`src/rtl/mem_port_arbiter.sv`:
```
// Two-port arbiter in front of a single-ported synchronous word memory.
// The data port normally wins; a fetch port that keeps losing is boosted to
// priority until it gets served. Read data returns one cycle after the grant
// to whichever port owned the read, and each port holds its last read word.
module mem_port_arbiter #(
  parameter int ADDR_W     = 12,
  parameter int STARVE_MAX = 4
) (
  input  logic              clk,
  input  logic              rst_n,
  // fetch port (read only)
  input  logic              i_if_req,
  input  logic [31:0]       i_if_addr,
  output logic              o_if_gnt,
  output logic              o_if_rvalid,
  output logic [31:0]       o_if_rdata,
  // data port
  input  logic              i_dm_req,
  input  logic              i_dm_we,
  input  logic [31:0]       i_dm_addr,
  input  logic [31:0]       i_dm_wdata,
  output logic              o_dm_gnt,
  output logic              o_dm_rvalid,
  output logic [31:0]       o_dm_rdata,
  output logic              o_dm_err,
  // memory side
  output logic              o_mem_en,
  output logic              o_mem_we,
  output logic [ADDR_W-1:0] o_mem_addr,
  output logic [31:0]       o_mem_wdata,
  input  logic [31:0]       i_mem_rdata
);

  typedef enum logic {
    ST_NORMAL   = 1'b0,  // data port has priority
    ST_IF_BOOST = 1'b1   // fetch port has priority
  } state_e;

  localparam logic [2:0] STARVE_LIM = 3'(STARVE_MAX);

  state_e      state_q, state_d;
  logic [2:0]  starve_q, starve_d;
  logic        rd_pend_q, rd_pend_d;   // a read was granted last cycle
  logic        rd_dm_q, rd_dm_d;       // owner of that read: 1 = data port
  logic        rd_zero_q, rd_zero_d;   // that read was invalid, return zero
  logic [31:0] if_rdata_q, dm_rdata_q; // last word delivered to each port

  logic        if_req, dm_req;
  logic        if_gnt, dm_gnt;
  logic        if_oor, dm_bad;
  logic [31:0] rd_data;
  logic        if_addr_unused;

  // Requests are masked while in reset so every combinational output is 0
  // the moment rst_n falls, not just after the next edge.
  assign if_req = i_if_req & rst_n;
  assign dm_req = i_dm_req & rst_n;

  // Address decode: fetches ignore the byte offset, data accesses trap on it.
  assign if_oor         = |i_if_addr[31:ADDR_W+2];
  assign dm_bad         = (|i_dm_addr[31:ADDR_W+2]) | (|i_dm_addr[1:0]);
  assign if_addr_unused = ^i_if_addr[1:0];

  // Arbitration: a lone requester always wins; on contention the state decides.
  always_comb begin
    // NOTE: every signal assigned in always_comb gets a default first, so no
    // path through the block leaves it unassigned and no latch is inferred.
    if_gnt = 1'b0;
    dm_gnt = 1'b0;
    if (if_req && dm_req) begin
      if (state_q == ST_IF_BOOST) if_gnt = 1'b1;
      else                        dm_gnt = 1'b1;
    end else begin
      if_gnt = if_req;
      dm_gnt = dm_req;
    end
  end

  assign o_if_gnt = if_gnt;
  assign o_dm_gnt = dm_gnt;

  // Starvation tracking and priority state: boost once the fetch port has lost
  // STARVE_MAX times in a row, drop back after the fetch is served.
  always_comb begin
    starve_d = 3'd0;
    state_d  = state_q;
    if (if_req && !if_gnt) begin
      starve_d = (starve_q == 3'd7) ? starve_q : starve_q + 3'd1;
    end
    case (state_q)
      ST_NORMAL:   if (starve_d >= STARVE_LIM) state_d = ST_IF_BOOST;
      ST_IF_BOOST: if (if_gnt)                 state_d = ST_NORMAL;
      default:                                 state_d = ST_NORMAL;
    endcase
  end

  // Memory command for the granted access and bookkeeping for its read return.
  always_comb begin
    o_mem_en    = 1'b0;
    o_mem_we    = 1'b0;
    o_mem_addr  = '0;
    o_mem_wdata = '0;
    o_dm_err    = 1'b0;
    rd_pend_d   = 1'b0;
    rd_dm_d     = 1'b0;
    rd_zero_d   = 1'b0;
    if (if_gnt) begin
      rd_pend_d = 1'b1;
      rd_zero_d = if_oor;
      if (!if_oor) begin
        o_mem_en   = 1'b1;
        o_mem_addr = i_if_addr[ADDR_W+1:2];
      end
    end else if (dm_gnt) begin
      rd_pend_d = ~i_dm_we;
      rd_dm_d   = 1'b1;
      if (dm_bad) begin
        o_dm_err  = 1'b1;
        rd_zero_d = 1'b1;
      end else begin
        o_mem_en   = 1'b1;
        o_mem_we   = i_dm_we;
        o_mem_addr = i_dm_addr[ADDR_W+1:2];
        if (i_dm_we) o_mem_wdata = i_dm_wdata;
      end
    end
  end

  // Read return: the owner of last cycle's read sees memory data (or zero for
  // an invalid access); the other port keeps showing its previous word.
  assign rd_data     = rd_zero_q ? 32'd0 : i_mem_rdata;
  assign o_if_rvalid = rd_pend_q & ~rd_dm_q;
  assign o_dm_rvalid = rd_pend_q &  rd_dm_q;
  assign o_if_rdata  = o_if_rvalid ? rd_data : if_rdata_q;
  assign o_dm_rdata  = o_dm_rvalid ? rd_data : dm_rdata_q;

  // Priority state and starve counter.
  always_ff @(posedge clk or negedge rst_n) begin
    // NOTE: the asynchronous reset clears state without waiting for a clock
    // edge; state updates use non-blocking assignments so all flops sample
    // the same pre-edge values regardless of block ordering.
    if (!rst_n) begin
      state_q  <= ST_NORMAL;
      starve_q <= 3'd0;
    end else begin
      state_q  <= state_d;
      starve_q <= starve_d;
    end
  end

  // Pending-read tracker; a read in flight at reset is simply dropped.
  always_ff @(posedge clk or negedge rst_n) begin
    if (!rst_n) begin
      rd_pend_q <= 1'b0;
      rd_dm_q   <= 1'b0;
      rd_zero_q <= 1'b0;
    end else begin
      rd_pend_q <= rd_pend_d;
      rd_dm_q   <= rd_dm_d;
      rd_zero_q <= rd_zero_d;
    end
  end

  // Per-port read data holding registers.
  always_ff @(posedge clk or negedge rst_n) begin
    if (!rst_n) begin
      if_rdata_q <= '0;
      dm_rdata_q <= '0;
    end else begin
      if (o_if_rvalid) if_rdata_q <= rd_data;
      if (o_dm_rvalid) dm_rdata_q <= rd_data;
    end
  end

endmodule

```
`config.mk`:
```
export PLATFORM = ihp-sg13g2
export DESIGN_NAME = mem_port_arbiter
export DESIGN_NICKNAME = d
export VERILOG_FILES = /design/src/rtl/mem_port_arbiter.sv
export SDC_FILE = /design/constraint.sdc
export NUM_CORES = 1
export LEC_CHECK = 0
export ABC_AREA = 1
export BUFFER_PORTS_ARGS = -buffer_cell sg13g2_buf_2
export CAP_MARGIN = 20
export CORE_ASPECT_RATIO = 0.75
export CORE_MARGIN = 20
export CORE_UTILIZATION = 45
export CTS_BUF_LIST = sg13g2_buf_4 sg13g2_buf_8 sg13g2_buf_16
export DETAILED_ROUTE_END_ITERATION = 10
export GPL_ROUTABILITY_DRIVEN = 0
export GPL_TIMING_DRIVEN = 0
export PLACE_DENSITY = 0.82
export SLEW_MARGIN = 30
export SYNTH_ARGS = -nofsm -noshare
export SYNTH_HDL_FRONTEND = slang
export SYNTH_SLANG_ARGS = --single-unit
```
`constraint.sdc`:
```
create_clock -name clk -period 1.1 [get_ports clk]
set_input_delay 0.11 -clock clk [delete_from_list [all_inputs] [get_ports clk]]
set_output_delay 0.11 -clock clk [all_outputs]
set_load 0.02 [all_outputs]
```
==> metrics.log, run 1 <==
INFO  metric core_area = ~0.014 mm2
INFO  metric placedCellCount = 630
INFO  metric final_cells = roughly 750
INFO  metric vias_per_cell = ~5.6
INFO  metric switching_share = 21.29%
INFO  metric metal4_length = 1269 um
INFO  metric cp_data_arrival_time = approximately 1.2 ns
INFO  metric tritoncts = built
INFO  metric postSynthCellCount = about 350
INFO  metric period_share = 118.5%
INFO  metric drt_drc_violations_left = 0
INFO  metric worstSetupStartpointType = flop
INFO  metric die-area = between 0.02 and 0.03 mm2
INFO  metric syn_to_final_growth = 88.48%
INFO  metric drv_slew = 0
INFO  metric power_density = between 700 and 800 mW/mm2
INFO  metric timing.final.hold_violations = 0
INFO  metric syn_avg_cell_area = 18.96 um2
INFO  metric synth.lib_cells_used.distinct = 18
INFO  metric crit_path_frequent_cell = sg13g2_buf_1
INFO  metric wl_per_cell = approximately 33 um
INFO  metric status = complete, but fails checks
INFO  metric drt.antenna.violating_nets = 0
INFO  metric die_width = 180.8 um
INFO  metric port-buffer-count = between 200 and 250
INFO  metric global_router_s_overall_resource_usage = 11.67%
INFO  metric multi_input_area = 0.002894 mm2
INFO  metric tap-cell-count = 0
INFO  metric synth-seq-area-share = between 50% and 60%
INFO  metric fin_worst_skew = 0.007428 ns
INFO  metric rows = 27
INFO  metric detailed_place.area = a little over 0.009 mm2
INFO  metric synth-seq-cells = between 70 and 80
INFO  metric worst_hold_margin = 0.06423 ns
INFO  metric combPwrFrac = 26.2%
INFO  metric io_pins = 248
INFO  metric grt_start_max_net_pins = 17
INFO  metric cp_data_required_time = between 0.9 and 1 ns
INFO  metric synth_top_cell_area_share = 51.98%
INFO  metric synth_area_leader_cell = sg13g2_dfrbpq_1
INFO  metric first_pass_iters = 4
INFO  metric dpl.hpwl = 17390 um
INFO  metric cts_num_sinks = slightly above 70
INFO  metric share_seq_of_total_power = 42.8%
INFO  metric metal3RoutedLength = 9730 um
INFO  metric clk_root_buffer_cell = sg13g2_buf_8
INFO  metric vdd_drop_max = 9.963 mV
INFO  metric number_of_antenna_violations_at_the_first_check_in_global_routing = 0
INFO  metric worstSkewPairLatency = 0.29 ns
INFO  metric tightestPinTransition = 0.2532 ns
INFO  metric synthesis.area = between 0.006 and 0.007 mm2
INFO  metric critical_path_class = reg -> out
INFO  metric cts_max_path_buffers = 2
INFO  metric number_of_drc_violations_after_detailed_routing_iteration_0 = 254
INFO  metric filler_cell_count = 398
INFO  metric layout.core_utilization = 87.87%
INFO  metric power.switching = 2144 uW
INFO  metric net_count_after_synthesis = 486
INFO  metric wl_metal2 = 13850 um
INFO  metric synth-warning-count = 1
INFO  metric grt_pass1_vias = about 4200
INFO  metric clk_pin_slew_worst_paths = 0.03 ns
INFO  metric leakagePower = approximately 0.28 uW
INFO  metric grt-ovfl-total = 0
INFO  metric numCtsBuffers = 17
INFO  metric critical_path_cell_list = a21oi_2 > nand3_1 > buf_8 > buf_1 > buf_1 > nor3_2 > buf_2
INFO  metric finalCriticalPeriod = roughly 1.3 ns
INFO  metric yosys-top-cells-area = sg13g2_dfrbpq_1, sg13g2_mux2_1, sg13g2_nor3_2
INFO  metric setup-violations-final = 110
INFO  metric fin_nets = 872
INFO  metric critical-path-max-stage-delay = between 0.15 and 0.2 ns
INFO  metric hp-class = in -> async
INFO  metric violated_checks = max-fanout violations, negative setup slack
INFO  metric critical_path_s_slowest_cell = sg13g2_dfrbpq_2
INFO  metric rsz0062_at_grt = yes
INFO  metric timing.slew.headroom = 89.90%
INFO  metric layout.area.seq = 0.003485 mm2
INFO  metric initial_core_util = 46.62%
INFO  metric antenna_cells_inserted = 0
INFO  metric crit_path_max_fanout = 5
INFO  metric drv_fanout = 1
INFO  metric vias = 4179
INFO  metric setup.worst_path.end_class = output pin
INFO  metric die_height = 145.6 um
INFO  metric max_clock_freq = about 770 MHz
INFO  metric intPower = 7928 uW
INFO  metric finalInstanceArea = 0.01261 mm2
INFO  metric clockPowerShare = 31.0%
INFO  metric post-route-worst-setup-slack = -0.2040 ns
INFO  metric drt_wl_total = 24850 um
INFO  metric grt_pass1_wl = between 30000 and 40000 um
INFO  metric drive_above_1_share = 52.95%
INFO  metric htree_num_levels = 4
INFO  metric maxCapViolCount = 0
-- worst paths after layout --
path | startpoint | to | slack, ns | depth (start not counted)
setup / recovery | state_q | o_mem_wdata[0] | -0.20 | 7
min in group clk | i_dm_req | starve_q[0] | 0.07 | 3
setup reg to reg | rd_pend_q | dm_rdata_q[18] | -0.11 | 10
max in group asynchronous | rst_n | if_rdata_q[27] | 0.38 | 4
hold reg to reg | starve_q[0] | starve_q[0] | 0.29 | 1
hold / removal | rst_n | dm_rdata_q[0] | 0.06 | 2
-- power groups by stage --
stage / combinational [uW] / sequential [uW] / clock (uW)
2_1_floorplan: 830 / 4270 / 0
3_3_place_gp: 1510 / 4300 / 0
3_5_place_dp: 1570 / 4310 / 0
4_1_cts: 2310 / 4290 / 3130
5_1_grt: 2770 / 4330 / 3260
6_report: 2640 / 4310 / 3130
-- kinds of logic after synthesis --
| family | after synthesis | synth area share (%) |
|---|---|---|
| multiplexers | 64 | 17.35 |
| AND/OR/NAND/NOR | 151 | 22.97 |
| AO/OA/AOI/OAI | 6 | 1.085 |
| buffers and inverters | 61 | 6.616 |
| flip-flops | 71 | 51.98 |
-- through the flow --
step	setup TNS, ns	power [uW]	setup slack, ns
2_1_floorplan	0	5104	0.1499
3_3_place_gp	-44.52	5807	-0.7833
3_5_place_dp	-49.23	5887	-0.9284
4_1_cts	-11.82	9739	-0.1819
5_1_grt	-19.14	10360	-0.2550
6_report	-14.01	10070	-0.2040
-- placed cells by master, fill, tap and decap left out --
cell	n
sg13g2_nor3_2	34
sg13g2_buf_8	76
sg13g2_dfrbpq_1	67
sg13g2_buf_16	36
sg13g2_mux2_1	54
sg13g2_nor2b_2	17
sg13g2_buf_4	3
sg13g2_dfrbpq_2	4
sg13g2_a21oi_2	2
sg13g2_a21oi_1	2
sg13g2_a21o_1	2
sg13g2_mux2_2	10
sg13g2_nand3_1	2
sg13g2_nand4_1	25
sg13g2_nand2_1	29
sg13g2_buf_1	87
sg13g2_nand2_2	3
sg13g2_inv_1	43
sg13g2_nor2_2	2
sg13g2_nor2_1	21
sg13g2_nor2b_1	17
sg13g2_buf_2	205
sg13g2_inv_2	3
sg13g2_nor3_1	1
sg13g2_dlygate4sd3_1	1
-- final cells by class --
class                   count  area share, %
plain buffers              22          4.345
multi-input cells         221          22.95
clock buffers              17          5.942
inverters                  37          1.640
flip-flops and latches     71          27.64
clock inverters             9         0.3884
repair buffers            369          37.10
-- what timing repair did --
| action | 4_1_cts | 5_1_grt |
|---|---|---|
| setup endpoints to repair | 148 | 113 |
| pin swaps | 30 | 5 |
| setup buffers | 57 | 37 |
| gates resized for setup | 165 | 50 |
| hold buffers | 0 | 1 |
| hold endpoints to repair | 0 | 4 |
-- critical path: cells and delay by family, from the launching register on --
family	cells	cell delay [ns]
buffers and inverters	4	0.42
and+or+nand+nor	2	0.22
DFF	1	0.19
AOI/OAI and AO/OA	1	0.08
-- cell usage after synthesis (all sizes together) --
| library cell | n |
|---|---|
| a21o | 2 |
| a21oi | 4 |
| buf | 24 |
| dfrbpq | 71 |
| inv | 37 |
| mux2 | 64 |
| nand2 | 32 |
| nand3 | 2 |
| nand4 | 25 |
| nor2 | 23 |
| nor2b | 34 |
| nor3 | 35 |
-- routing by layer --
metal / track usage, % / part of all wire (%)
Metal5: 0 / 0
Metal3: 17.03 / 39
Metal4: 0.4460 / 5.1
Metal2: 30.95 / 56
-- registers in the layout (all words and copies together), names as in the netlist --
register    cells
dm_rdata_q     32
if_rdata_q     32
starve_q        3
rd_dm_q         1
rd_pend_q       1
rd_zero_q       1
state_q         1
No activity file was read; power rests on OpenSTA's default activity.
==> run 2: changes to the inputs <==
- PLACE_DENSITY: 0.82 -> 0.86
==> metrics.log, run 2 (synthesized netlist as in run 1, its figures left out) <==
INFO  metric largest_registers = dm_rdata_q x32, if_rdata_q x32, starve_q x3
INFO  metric leakagePower = 0.2950 uW (+3.6%)
INFO  metric drive_above_1_share = 54.66% (+1.7 points)
INFO  metric vias = 4447 (+6.4%)
INFO  metric grt-ovfl-total = 0 (unchanged)
INFO  metric tap-cell-count = 0 (unchanged)
INFO  metric critical-path-max-stage-delay = 0.21 ns (+0.02 ns)
INFO  metric status = complete, but fails checks
INFO  metric cts_num_sinks = 71 (unchanged)
INFO  metric clk_root_buffer_cell = sg13g2_buf_8
INFO  metric port-buffer-count = 245 (unchanged)
INFO  metric drt_drc_violations_left = 0 (unchanged)
INFO  metric filler_cell_count = 383 (-3.8%)
INFO  metric tightestPinTransition = 0.2533 ns (+0.0001094 ns)
INFO  metric fin_worst_skew = 0.005905 ns (-0.001523 ns)
INFO  metric die_width = 180.8 um (unchanged)
INFO  metric wl_metal2 = 14990 um (+8.3%)
INFO  metric setup.worst_path.end_class = output pin
INFO  metric drv_slew = 0 (unchanged)
INFO  metric drt_wl_total = 27380 um (+10%)
INFO  metric hp-class = in -> async
INFO  metric metal4_length = 2035 um (+60%)
INFO  metric syn_to_final_growth = 86.85%
INFO  metric worstSetupStartpointType = primary input
INFO  metric number_of_drc_violations_after_detailed_routing_iteration_0 = 339 (+33%)
INFO  metric dpl.hpwl = 17320 um (-0.40%)
INFO  metric die_height = 145.6 um (unchanged)
INFO  metric rows = 27 (unchanged)
INFO  metric timing.slew.headroom = 89.90% (about the same)
INFO  metric critical_path_class = in -> out
INFO  metric crit_path_max_fanout = 8 (+3)
INFO  metric metal3RoutedLength = 10320 um (+6.1%)
INFO  metric cp_data_required_time = 0.99 ns (about the same)
INFO  metric fin_tns_setup = -17.70 ns (-3.683 ns)
INFO  metric vdd_drop_max = 28.14 mV (+180%)
INFO  metric die-area = 0.02633 mm2 (unchanged)
INFO  metric grt_pass1_vias = 4141 (-0.79%)
INFO  metric fin_nets = 856 (-1.8%)
INFO  metric period_share = 127.5% (+8.9 points)
INFO  metric grt_start_max_net_pins = 17 (unchanged)
INFO  metric power_density = 804.3 mW/mm2 (+0.71%)
INFO  metric violated_checks = max-fanout violations, negative setup slack
INFO  metric global_router_s_overall_resource_usage = 11.52% (-0.15 points)
INFO  metric setup-violations-final = 112 (+1.8%)
INFO  metric critical_path_s_slowest_cell = sg13g2_buf_1
INFO  metric maxCapViolCount = 0 (unchanged)
INFO  metric final_cell_mix = sg13g2_buf_2, sg13g2_buf_1, sg13g2_buf_8
INFO  metric worstSkewPairLatency = 0.29 ns (about the same)
INFO  metric antenna_cells_inserted = 0 (unchanged)
INFO  metric cts_max_path_buffers = 2 (unchanged)
INFO  metric vias_per_cell = 6.092 (+8.7%)
INFO  metric r2r_cells = 7 (-3)
INFO  metric core_area = 0.01435 mm2 (unchanged)
INFO  metric max_clock_freq = 713.2 MHz (-7.0%)
INFO  metric tritoncts = built
INFO  metric rsz0062_at_grt = yes
INFO  metric number_of_antenna_violations_at_the_first_check_in_global_routing = 0 (unchanged)
INFO  metric wl_per_cell = 37.50 um (+13%)
INFO  metric drv_fanout = 1 (unchanged)
INFO  metric finalCriticalPeriod = 1.402 ns (+0.09810 ns)
INFO  metric post-route-worst-setup-slack = -0.3021 ns (-0.09811 ns)
INFO  metric grt_pass1_wl = 33330 um (-1.0%)
INFO  metric numCtsBuffers = 17 (unchanged)
INFO  metric io_pins = 248 (unchanged)
INFO  metric clk_pin_slew_worst_paths = 0.03 ns (about the same)
INFO  metric layout.core_utilization = 87.11% (-0.76 points)
INFO  metric crit_path_frequent_cell = sg13g2_buf_2
INFO  metric timing.final.hold_violations = 0 (unchanged)
INFO  metric cts_hold_fix_bufs = 0 (unchanged)
INFO  metric htree_num_levels = 4 (unchanged)
INFO  metric critical_path_cell_list = buf_2 > nor2_1 > nand2_1 > nor2b_2 > buf_2 > buf_1 > nand4_1 > nand2_1 > buf_2
INFO  metric first_pass_iters = 4 (unchanged)
INFO  metric cp_data_arrival_time = 1.29 ns (+0.10 ns)
INFO  metric final_common_cell = sg13g2_buf_2
INFO  metric initial_core_util = 46.62% (unchanged)
INFO  metric drt.antenna.violating_nets = 0 (unchanged)
run 2: cell types whose count changed in the layout (fill, tap and decap cells not counted), moves of 2 or more:
cell            delta
sg13g2_buf_1      -17
sg13g2_buf_16      +3
sg13g2_buf_2       +8
sg13g2_buf_4       -2
sg13g2_buf_8       -7
sg13g2_inv_2       -2
sg13g2_nor2b_1     -5
sg13g2_nor2b_2     +5
run 2: worst max-delay path: cells and delay by family:
kind                   cells  cell delay [ns]
AND/OR/NAND/NOR            5             0.64
buffers and inverters      4             0.53
run 2: path summary, 6_finish.rpt:
check                         startpoint        endpoint  slack, ns
max                        i_if_addr[26]   o_mem_addr[9]      -0.30
min                                rst_n     starve_q[1]       0.09
max reg2reg                    rd_pend_q  if_rdata_q[27]       0.06
min reg2reg                dm_rdata_q[5]   dm_rdata_q[5]       0.32
max in group asynchronous          rst_n  dm_rdata_q[18]       0.51
min in group clk                i_if_req     starve_q[1]       0.10
run 2: final cells by class:
type	count	area (um2)	share of cell area, %
Inverter	37	208.7	1.669
Clock inverter	9	48.99	0.3918
Buffer	23	571.5	4.571
Multi-Input combinational cell	221	2910	23.28
Clock buffer	17	749.3	5.993
Sequential cell	71	3484	27.86
Timing Repair Buffer	352	4531	36.24
run 2: repair_timing:
item,4_1_cts,5_1_grt
pin swaps,36,14
setup endpoints to repair,153,114
resized for setup,123,98
setup buffers,37,42
run 2: report_power, final:
part | switching (uW) | internal [uW] | total [uW]
registers | 128 | 4190 | 4320
logic | 1110 | 1450 | 2560
clock network | 982 | 2200 | 3180
total | 2220 | 7840 | 10100
run 2: per-stage QoR:
stage	total power (uW)	instance area [um2]	hold slack (ns)	setup WS [ns]	std cells
floorplan	5104	6692	0.2070	0.1499	353
global placement	5802	8914	0.2711	-0.7682	598
detailed placement	5885	9161	0.2810	-0.7064	632
CTS	9414	11280	0.07143	-0.1993	691
global route	10290	12500	0.08465	-0.3823	730
finish	10060	12500	0.08885	-0.3021	730
run 2: metal layers:
metal | GRT usage [%] | up-vias | part of all wire (%)
Metal2 | 30.83 | 2151 | 55
Metal3 | 16.70 | 303 | 38
Metal4 | 0.2916 | 5 | 7.4
Metal5 | 0 | - | 0.088
Metal1 | - | 1988 | -
==> run 3: changes to the inputs <==
- CORE_UTILIZATION: 45 -> 40
- PLACE_DENSITY: 0.86 -> 0.78
==> metrics.log, run 3 (synthesized netlist as in run 1, its figures left out) <==
INFO  metric critical_path_class = reg -> out
INFO  metric metal4_length = 867 um (-57%)
INFO  metric status = complete, but fails checks
INFO  metric fin_nets = 865 (+1.1%)
INFO  metric finalCriticalPeriod = 1.367 ns (-0.03486 ns)
INFO  metric htree_num_levels = 4 (unchanged)
INFO  metric hp-class = in -> async
INFO  metric initial_core_util = 42.49% (-4.1 points)
INFO  metric worstSetupStartpointType = flop
INFO  metric drive_above_1_share = 53.18% (-1.5 points)
INFO  metric final_common_cell = sg13g2_buf_2
INFO  metric numCtsBuffers = 17 (unchanged)
INFO  metric r2r_cells = 8 (+1)
INFO  metric clk_root_buffer_cell = sg13g2_buf_8
INFO  metric rsz0062_at_grt = yes
INFO  metric cts_hold_fix_bufs = 0 (unchanged)
INFO  metric wl_per_cell = 33.22 um (-11%)
INFO  metric clk_pin_slew_worst_paths = 0.03 ns (about the same)
INFO  metric worst_hold_margin = 0.02703 ns (-0.06182 ns)
INFO  metric vdd_drop_max = 9.062 mV (-68%)
INFO  metric port-buffer-count = 245 (unchanged)
INFO  metric tap-cell-count = 0 (unchanged)
INFO  metric number_of_drc_violations_after_detailed_routing_iteration_0 = 191 (-44%)
INFO  metric timing.final.hold_violations = 0 (unchanged)
INFO  metric number_of_antenna_violations_at_the_first_check_in_global_routing = 0 (unchanged)
INFO  metric maxCapViolCount = 0 (unchanged)
INFO  metric final_cell_mix = sg13g2_buf_2, sg13g2_buf_8, sg13g2_buf_1
INFO  metric metal3RoutedLength = 9882 um (-4.3%)
INFO  metric drt_wl_total = 24550 um (-10%)
INFO  metric rows = 28 (+3.7%)
INFO  metric drt_drc_violations_left = 0 (unchanged)
INFO  metric post-route-worst-setup-slack = -0.2672 ns (+0.03486 ns)
INFO  metric die_height = 152.0 um (+4.4%)
INFO  metric die_width = 189.4 um (+4.7%)
INFO  metric topRoutingLayerUsed = Metal4
INFO  metric cp_data_required_time = 0.99 ns (about the same)
INFO  metric crit_path_max_fanout = 7 (-1)
INFO  metric power_density = 791.0 mW/mm2 (-1.7%)
INFO  metric worstSkewPairLatency = 0.29 ns (about the same)
INFO  metric setup-violations-final = 111 (-0.89%)
INFO  metric global_router_s_overall_resource_usage = 10.42% (-1.1 points)
INFO  metric cts_num_sinks = 71 (unchanged)
INFO  metric critical_register_to_register_path_endpoint = dm_rdata_q[18]
INFO  metric grt_pass1_vias = 4169 (+0.68%)
INFO  metric setup.worst_path.end_class = output pin
INFO  metric wl_metal2 = 13800 um (-8.0%)
INFO  metric reg2reg_setup_slack = 0.07 ns (about the same)
INFO  metric leakagePower = 0.3666 uW (+24%)
INFO  metric dpl.hpwl = 17580 um (+1.5%)
INFO  metric fin_worst_skew = 0.006287 ns (+0.0003825 ns)
INFO  metric syn_to_final_growth = 89.86%
INFO  metric die-area = 0.02878 mm2 (+9.3%)
INFO  metric io_pins = 248 (unchanged)
INFO  metric largest_registers = dm_rdata_q x32, if_rdata_q x32, starve_q x3
INFO  metric drt.antenna.violating_nets = 0 (unchanged)
INFO  metric vias_per_cell = 5.590 (-8.2%)
INFO  metric fin_tns_setup = -15.93 ns (+1.762 ns)
INFO  metric place_ws = -0.8508 ns (-0.1444 ns)
INFO  metric max_clock_freq = 731.4 MHz (+2.5%)
INFO  metric grt_pass1_wl = 33180 um (-0.43%)
INFO  metric timing.slew.headroom = 89.02% (-0.88 points)
INFO  metric rr_startpoint = rd_pend_q
INFO  metric drv_slew = 0 (unchanged)
INFO  metric core_area = 0.01575 mm2 (+9.7%)
INFO  metric cts_max_path_buffers = 2 (unchanged)
INFO  metric grt_start_max_net_pins = 17 (unchanged)
INFO  metric first_pass_iters = 4 (unchanged)
INFO  metric antenna_cells_inserted = 0 (unchanged)
INFO  metric tightestPinTransition = 0.2753 ns (+0.02196 ns)
INFO  metric grt-ovfl-total = 0 (unchanged)
INFO  metric vias = 4131 (-7.1%)
INFO  metric cp_data_arrival_time = 1.26 ns (-0.03 ns)
INFO  metric tritoncts = built
INFO  metric violated_checks = max-fanout violations, negative setup slack
INFO  metric drv_fanout = 1 (unchanged)
INFO  metric period_share = 124.3% (-3.2 points)
## run 3: changes by cell type in the layout (fill, tap and decap cells not counted)
cell | previous run | this run
sg13g2_buf_2 | 213 | 200
sg13g2_nor2b_1 | 12 | 18
sg13g2_mux2_1 | 55 | 56
sg13g2_buf_8 | 69 | 78
sg13g2_inv_1 | 44 | 43
sg13g2_nor2b_2 | 22 | 16
sg13g2_dfrbpq_2 | 3 | 2
sg13g2_inv_2 | 1 | 2
sg13g2_buf_4 | 1 | 6
sg13g2_buf_1 | 70 | 78
sg13g2_dfrbpq_1 | 68 | 69
sg13g2_mux2_2 | 9 | 8
## run 3: critical path: stages, from the launching register on
cell             delay (ns)
sg13g2_dfrbpq_2        0.20
sg13g2_buf_1           0.08
sg13g2_inv_2           0.04
sg13g2_a21oi_2         0.08
sg13g2_buf_2           0.11
sg13g2_buf_8           0.09
sg13g2_nand4_1         0.17
sg13g2_nand2_1         0.09
sg13g2_buf_2           0.12
## run 3: stage by stage
stage          power [uW]  utilization (%)  cells  cell area (um2)
3_3_place_gp         5813            56.60    598             8914
4_1_cts              9735            75.94    716            11960
5_1_grt             10350            80.67    739            12700
2_1_floorplan        5104                -    353             6692
3_5_place_dp         5891            58.12    631             9154
6_report            10050            80.67    739            12700
## run 3: how the worst max path moves through the flow
| stage | start | slack, ns | cells past startpoint | endpoint |
|---|---|---|---|---|
| after CTS | state_q | -0.22 | 7 | o_mem_wdata[30] |
| after global routing | state_q | -0.31 | 8 | o_mem_addr[9] |
| final | state_q | -0.27 | 8 | o_mem_addr[9] |
| after detailed placement | rst_n | -0.85 | 12 | o_mem_wdata[12] |
| after global placement | rst_n | -0.81 | 8 | o_mem_wdata[27] |
| after floorplan | rd_pend_q | 0.15 | 4 | if_rdata_q[22] |
## run 3: layer usage
layer / up-vias / global-route usage [%]
Metal1: 2003 / -
Metal2: 1985 / 27.06
Metal5: - / 0
Metal4: 0 / 0.2608
Metal3: 143 / 15.68
## run 3: area by class of cell
cell class / count / area (um2)
sequential: 71 / 3482
timing repair buffer: 363 / 4824
buffer: 21 / 502.6
multi-input combinational: 221 / 2887
clock inverter: 9 / 48.99
inverter: 37 / 210.5
clock buffer: 17 / 749.3
fill: 522 / 3045
## run 3: where the power goes
group | switching, uW | internal, uW | total, uW
logic | 1070 | 1550 | 2630
clock network | 924 | 2200 | 3120
registers | 111 | 4190 | 4300
## run 3: what timing repair did
| action | CTS | global route |
|---|---|---|
| setup buffers | 62 | 25 |
| gates resized for setup | 173 | 61 |
| setup endpoints to repair | 146 | 115 |
| pin swaps | 12 | 16 |
